`src/rtl/truncate_sequencer.sv`:
```
`default_nettype none
// ---- truncate_sequencer: frame/phase sequencer for the truncation datapath -- rev 1.0 ----

module truncate_sequencer #(
  parameter int MXPHASE = 8,
  parameter int CNTW    = 16
) (
  input  logic            clock,
  input  logic            global_reset_n,
  input  logic            enable,
  input  logic [3:0]      delay,
  input  logic            resync,
  input  logic            vpfs_any,
  input  logic            cluster_valid,
  output logic            latch_en,
  output logic [3:0]      phase,
  output logic [1:0]      state,
  output logic [4:0]      cluster_count,
  output logic            overflow,
  output logic [CNTW-1:0] overflow_cnt,
  output logic [CNTW-1:0] frame_cnt
);

  localparam logic [1:0]      ST_IDLE    = 2'd0;
  localparam logic [1:0]      ST_DELAY   = 2'd1;
  localparam logic [1:0]      ST_RUN     = 2'd2;
  localparam logic [3:0]      LAST_PHASE = 4'(MXPHASE - 1);
  localparam logic [4:0]      CLUST_MAX  = 5'd31;
  localparam logic [CNTW-1:0] OVF_MAX    = '1;
  localparam logic [CNTW-1:0] CNT_ONE    = CNTW'(1);

  logic [1:0]      state_next;
  logic [3:0]      dcnt;
  logic [3:0]      dcnt_next;
  logic [3:0]      phase_next;
  logic            latch_en_next;
  logic [4:0]      cnt;
  logic [4:0]      cnt_next;
  logic [4:0]      cluster_count_next;
  logic            overflow_next;
  logic [CNTW-1:0] overflow_cnt_next;
  logic [CNTW-1:0] frame_cnt_next;
  logic [4:0]      frame_total;
  logic            frame_end;
  logic            partial_end;

  // Running total including this cycle's cluster, saturating at 31.
  assign frame_total = (cluster_valid && (cnt != CLUST_MAX)) ? cnt + 5'd1 : cnt;
  assign frame_end   = (state == ST_RUN) && enable && (phase == LAST_PHASE);
  // A resync landing on the frame end is folded into that frame end.
  assign partial_end = (state == ST_RUN) && enable && resync && !frame_end;

  // State register
  always_ff @(posedge clock or negedge global_reset_n) begin
    if (!global_reset_n) begin
      state <= ST_IDLE;
    end else begin
      state <= state_next;
    end
  end

  // Next-state logic
  always_comb begin
    state_next = state;
    case (state)
      ST_IDLE: begin
        if (enable) state_next = ST_DELAY;
      end
      ST_DELAY: begin
        if (!enable) begin
          state_next = ST_IDLE;
        end else if (!resync && (dcnt == 4'd0)) begin
          state_next = ST_RUN;
        end
      end
      ST_RUN: begin
        if (!enable) state_next = ST_IDLE;
      end
      default: state_next = ST_IDLE;
    endcase
  end

  // Output / datapath next-value logic
  always_comb begin
    dcnt_next          = dcnt;
    phase_next         = 4'd0;
    latch_en_next      = 1'b0;
    cnt_next           = cnt;
    cluster_count_next = cluster_count;
    overflow_next      = 1'b0;
    overflow_cnt_next  = overflow_cnt;
    frame_cnt_next     = frame_cnt;
    case (state)
      ST_IDLE: begin
        cnt_next = 5'd0;
        if (enable) dcnt_next = delay;
      end
      ST_DELAY: begin
        cnt_next      = 5'd0;
        latch_en_next = (state_next == ST_RUN);
        if (!enable) begin
          dcnt_next = 4'd0;
        end else if (resync) begin
          dcnt_next = delay;
        end else if (dcnt != 4'd0) begin
          dcnt_next = dcnt - 4'd1;
        end
      end
      ST_RUN: begin
        if (!enable) begin
          cnt_next = 5'd0;
        end else if (frame_end || partial_end) begin
          cnt_next           = 5'd0;
          cluster_count_next = frame_total;
          frame_cnt_next     = frame_cnt + CNT_ONE;
          latch_en_next      = 1'b1;
          if (frame_end && vpfs_any) begin
            overflow_next = 1'b1;
            if (overflow_cnt != OVF_MAX) overflow_cnt_next = overflow_cnt + CNT_ONE;
          end
        end else begin
          cnt_next   = frame_total;
          phase_next = phase + 4'd1;
        end
      end
      default: begin
        cnt_next  = 5'd0;
        dcnt_next = 4'd0;
      end
    endcase
  end

  // Registered outputs and internal counters
  always_ff @(posedge clock or negedge global_reset_n) begin
    if (!global_reset_n) begin
      dcnt          <= 4'd0;
      phase         <= 4'd0;
      latch_en      <= 1'b0;
      cnt           <= 5'd0;
      cluster_count <= 5'd0;
      overflow      <= 1'b0;
      overflow_cnt  <= '0;
      frame_cnt     <= '0;
    end else begin
      dcnt          <= dcnt_next;
      phase         <= phase_next;
      latch_en      <= latch_en_next;
      cnt           <= cnt_next;
      cluster_count <= cluster_count_next;
      overflow      <= overflow_next;
      overflow_cnt  <= overflow_cnt_next;
      frame_cnt     <= frame_cnt_next;
    end
  end

endmodule

`default_nettype wire

```
`config.mk`:
```
export PLATFORM = ihp-sg13g2
export DESIGN_NAME = truncate_sequencer
export DESIGN_NICKNAME = d
export VERILOG_FILES = /design/src/rtl/truncate_sequencer.sv
export SDC_FILE = /design/constraint.sdc
export NUM_CORES = 1
export LEC_CHECK = 0
export BUFFER_PORTS_ARGS = -buffer_cell sg13g2_buf_4
export CORE_MARGIN = 35
export CORE_UTILIZATION = 25
export DETAILED_ROUTE_END_ITERATION = 16
export PLACE_DENSITY_LB_ADDON = 0.08
export SLEW_MARGIN = 20
export SYNTH_ARGS = -nofsm -noshare
export SYNTH_HDL_FRONTEND = slang
export SYNTH_SLANG_ARGS = --single-unit
```
`constraint.sdc`:
```
create_clock -name clock -period 1.4 [get_ports clock]
set_input_delay 0.07 -clock clock [delete_from_list [all_inputs] [get_ports clock]]
set_output_delay 0.07 -clock clock [all_outputs]
set_load 0.02 [all_outputs]
```
* Word level (Yosys, flattened, before mapping)
Index checks and enable logic that the tools add are counted. W data, S select, Z words.
Word-level totals: register bits after elaboration 54, input port bits 10, output and inout bits 45, word-level logic and storage cells 63
Operators by class: add/subtract/negate cells 5, equal/unequal tests 8, mux-type cells 24, bitwise logic cells 1, reduce and logical (&&, ||, !) cells 16
Operator list (count):
- $add A16 B1 Y16 const B | 2
- $mux W4 | 7
- $mux W5 | 4
- $ne A16 B16 Y1 const B | 1
- $pmux W4 S3 | 1
- $mux W2 | 4
- $logic_and A1 B1 Y1 | 7
- $mux W1 | 6
- $pmux W2 S3 | 1
- $reduce_and A3 Y1 | 2
- $add A5 B1 Y5 const B | 1
- $ne A5 B5 Y1 const B | 1
- $reduce_and A5 Y1 | 1
- $add A4 B1 Y4 const B | 1
- $eq A2 B2 Y1 const B | 2
- $eq A4 B3 Y1 const B | 1
- $logic_not A4 Y1 | 1
- $ne A4 B4 Y1 const B | 1
- $reduce_bool A4 Y1 | 1
- $sub A4 B1 Y4 const B | 1
- $eq A2 B1 Y1 const B | 1
- $logic_not A1 Y1 | 2
- $logic_not A2 Y1 | 1
- $ne A2 B2 Y1 const B | 1
- other kinds (3) | 3

* Logic depth before layout (Yosys ltp)
depth in word-level cells 9, gate-level depth with buffers 6

* Worst setup path before layout
Ideal clock, no wire load.
kind register to register, start register state[1], end register overflow_cnt[9], setup time 119 ps, data arrival time 1134 ps, data required time 1281 ps, setup slack 146 ps, stages on the path, launching flop included 6, buffers on the path 0, path through dfrbpq_1 nand3b_1 or4_1 nor3_2 nand3_1 mux2_1
On the way: longest elaborated chain between the ends 7
RTL lines:
- start: declaration | RTL line 17 | output logic [1:0] state,
- start signal: assignment | RTL line 58 | state <= state_next;
- $eq A2 B2 Y1 (*) | RTL line 49, 51, 93
- $logic_and A1 B1 Y1 | RTL line 49, 51
- $logic_and A1 B1 Y1 | RTL line 49 | assign frame_end = (state == ST_RUN) && enable && (phase == LAST_PHASE);
- $logic_not A1 Y1 | RTL line 51 | assign partial_end = (state == ST_RUN) && enable && resync && !frame_end;
- $logic_and A1 B1 Y1 | RTL line 51
- $logic_or A1 B1 Y1 | RTL line 112 | end else if (frame_end || partial_end) begin
- $reduce_and A5 Y1 (no line) (*)
- end signal: assignment | RTL line 151 | overflow_cnt <= overflow_cnt_next;
- end: declaration | RTL line 20 | output logic [CNTW-1:0] overflow_cnt,
Mark *: on every way between the ends. The rest lies on a longest branch, timed or not. A chain may end at the register's enable or synchronous reset.

* Worst setup path in the final report
start register phase[1], end register frame_cnt[2]
On the way: longest elaborated chain between the ends 6
RTL lines:
- start: declaration | RTL line 16 | output logic [3:0] phase,
- start signal: assignment | RTL line 146 | phase <= phase_next;
- $eq A4 B3 Y1 (*) | RTL line 49
- $logic_and A1 B1 Y1 (*) | RTL line 49
- $logic_not A1 Y1 | RTL line 51
- $logic_and A1 B1 Y1 | RTL line 51
- $logic_or A1 B1 Y1 (*) | RTL line 112
- $reduce_and A3 Y1 (no line) (*)
- end signal: assignment | RTL line 152 | frame_cnt <= frame_cnt_next;
- end: declaration | RTL line 21 | output logic [CNTW-1:0] frame_cnt
Marks and branches as above.

==> results.yml <==
status:
  status: "complete, no violations"
placement:
  hpwl_mm: 7.60
  dp.cells: 305
  place_congestion: 0.489
  port_buffers: 54
drt:
  dr.pass1.iters: 4
  drc_errors: 0
  metal4_length_um: 22
  vias: 1886
  wl_mm: 9.52
  metal3_length_mm: 4.29
  metal2_length_mm: 5.20
  drtAntennaViolNets: 0
  drt-wirelength-per-cell_um: 29.6
  drt_iter0_drc: 69
  viasPerCell: 5.86
yosys:
  avgSynthCellArea_um2: 19.1
  synthSimpleGateAreaFrac_pct: 21.7
  yosysWarnings: 1
  synth_area_leader_cell: "dfrbpq_1"
  synth_common_cells: "dfrbpq_1 (54), nand2_1 (21), nor2_1 (20)"
  synth_comb_area_leader: "simple AND/OR/NAND/NOR gates"
  synth_xor_area_share_pct: 6.81
  synth_seq_area_share_pct: 59.1
  syn_nets: 245
  ys_top_cells_by_area: "dfrbpq_1 (59%), xnor2_1 (5.2%), mux2_1 (4.5%)"
  synth_most_common_cell: "dfrbpq_1"
  synthFlopType: "dfrbpq_1"
  ys_ff_latch: 54
  syn_area_mm2: 0.00448
  synth_cells: 235
  synth_compound_area_share_pct: 5.95
  synth_mux_area_share_pct: 4.46
  yosys.cell_types.count: 27
  synth_top_cell_area_share_pct: 59.1
timing:
  hold_violations: 0
  timing.fmax_ghz: 0.782
  worst_slew_pin_slew_ns: 0.247
  slew_viol_final: 0
  setup_violations: 0
  max_slew_margin_pct: 90.1
  fin_crit_sh_pct: 91.3
  setup_tns_ns: 0
  rsz0062_at_grt: "no"
  min_period_ns: 1.28
  drv_fanout: 0
  final.setup_skew_ns: 0.00711
final_layout:
  final-instance-count-excl-fill: 322
  final_nets: 332
  drive_gt1_share_pct: 21.7
  nFillCells: 1129
  n_antenna_cell: 0
  regArea_mm2: 0.00265
  syn2layout_area_growth_pct: 25.1
  multi_input_area_mm2: 0.00174
setup_path:
  crit_required_ns: 1.53
  reg2reg_to: "frame_cnt[2]"
  arrival_ns: 1.40
  reg2reg_depth: 6
  critPathCaptureType: "flop"
  startpoint_type: "flop"
  r2r_slack_ns: 0.12
  critPathKind: "flop to flop"
  worstReg2RegStart: "phase[1]"
  critPathLaunch: "phase[1]"
  critPathMaxFanout: 8
global_route:
  grt_pass1_vias: 1994
  grt_usage_pct: 3.14
  grt_util_metal2_pct: 7.50
  gr-usage-metal4_pct: 0
  grt_pass1_wl_mm: 14.2
  grt_max_degree: 9
  metal3_usage_pct: 5.28
  busiest_layer: "Metal2"
  grt_overflow: 0
  antenna_found_initial: 0
power_and_ir_drop:
  combinationalPowerShare_pct: 6.7
  leakagePower_nw: 747
  seqPwrFrac_pct: 73.4
  power_switching_w: 0.000482
  cellInternalPower_w: 0.00248
  peakVddDrop_uv: 8440
  power_density_mw_per_mm2: 530
  pwr-share-clk_pct: 19.9
  swShare_pct: 16.3
clock_network:
  clock_sinks: 54
  cts_tree: "built"
  cts-root-buf: "buf_4"
  clockBufferDepth: 2
  cts_max_level: 3
  insertion_delay_ns: 0.24
  numCtsBuffers: 9
  clk_pin_slew_worst_paths_ns: 0.05
hold_path:
  whs_endpoint: "dcnt[1]"
  min_from: "delay[1]"
  hold_path_class: "input port to flop"
  hold_path_depth: 3
floorplan:
  die-area_mm2: 0.0415
  die_x_um: 204
  io_pins: 55
  fp.coreArea_mm2: 0.0171
  dieHeight_um: 204
  rows: 34
  start_util_pct: 26.1
  tap_cells: 0
job:
  drv_cap: 0
timing repair:
item,4_1_cts,5_1_grt
setup endpoints to repair,0,7
hold endpoints to repair,1,1
setup buffers,0,4
hold buffers,1,1
resized for setup,0,1
layout by cell type (no fill, tap or decap):
| cell type | instances |
|---|---|
| buf_2 | 3 |
| and4_1 | 2 |
| inv_1 | 12 |
| buf_4 | 63 |
| nor4_1 | 1 |
| and2_1 | 7 |
| xor2_1 | 5 |
| nor2b_1 | 11 |
| a21o_1 | 2 |
| dlygate4sd3_1 | 2 |
| or3_1 | 1 |
| mux2_1 | 11 |
| buf_1 | 21 |
| or2_1 | 2 |
| a22oi_1 | 3 |
| a21oi_1 | 12 |
| nor4_2 | 1 |
| nand2_1 | 21 |
| nor3_1 | 5 |
| nand4_1 | 12 |
| buf_8 | 1 |
| or4_1 | 1 |
| nor2_2 | 1 |
| nor2_1 | 20 |
| dfrbpq_1 | 54 |
| xnor2_1 | 16 |
| and3_1 | 2 |
| nand3b_1 | 3 |
| nand3_1 | 15 |
| o21ai_1 | 11 |
| nor3_2 | 1 |
per-layer routing:
metal | up-vias | part of all wire (%)
Metal5 | - | 0
Metal4 | 0 | 0.23
Metal3 | 6 | 45
Metal2 | 856 | 55
Metal1 | 1024 | -
cell families (layout without fill, tap and decap cells):
logic type / count (synthesis) / in the layout
multiplexers: 11 / 11
XOR/XNOR: 21 / 21
flip-flops: 54 / 54
buffers and inverters: 15 / 102
AND/OR/NAND/NOR: 106 / 106
AO/OA/AOI/OAI: 28 / 28
metrics by stage:
step                worst slack (ns)  instance area, µm²  hold slack, ns  utilization, %  total power, W
floorplan                      0.146                4480           0.167               -         0.00229
finish                         0.122                5600          0.0414            32.7         0.00297
CTS                           0.0862                5540          0.0165            32.3         0.00300
global route                 0.00777                5600         0.00217            32.7         0.00308
global placement              0.0757                5380           0.245            31.4         0.00240
detailed placement             0.116                5380           0.248            31.4         0.00240
area by class of cell:
cell class	count	share of cell area [%]
Sequential cell	54	47.2
Multi-Input combinational cell	166	31.1
Timing Repair Buffer	81	18.2
Clock buffer	9	2.33
Inverter	10	0.972
Clock inverter	2	0.194
registers in the layout (all words and copies together) (netlist names):
signal and count:
state 2, frame_cnt 16, cnt 5, phase 4, dcnt 4, cluster_count 5
overflow 1, overflow_cnt 16, latch_en 1
critical path, cell delays in order, from the launching register on:
cell	delay (ns)
dfrbpq_1	0.22
nand3_1	0.13
o21ai_1	0.20
nor2b_1	0.17
buf_1	0.20
nand3_1	0.13
xnor2_1	0.10
power groups by stage:
stage / Clock (W) / Combinational (W) / Sequential (W)
5_1_grt: 0.000680 / 0.000220 / 0.00218
2_1_floorplan: 0 / 0.0000619 / 0.00222
3_3_place_gp: 0 / 0.000193 / 0.00221
6_report: 0.000590 / 0.000199 / 0.00218
4_1_cts: 0.000623 / 0.000195 / 0.00218
3_5_place_dp: 0 / 0.000191 / 0.00221
worst max path at each step:
stage / end / slack, ns
floorplan: overflow_cnt[9] / 0.15
global placement: dcnt[0] / 0.08
detailed placement: frame_cnt[2] / 0.12
CTS: frame_cnt[6] / 0.09
global route: frame_cnt[2] / 0.008
finish: frame_cnt[2] / 0.12
(Power assumes the default switching activity.)
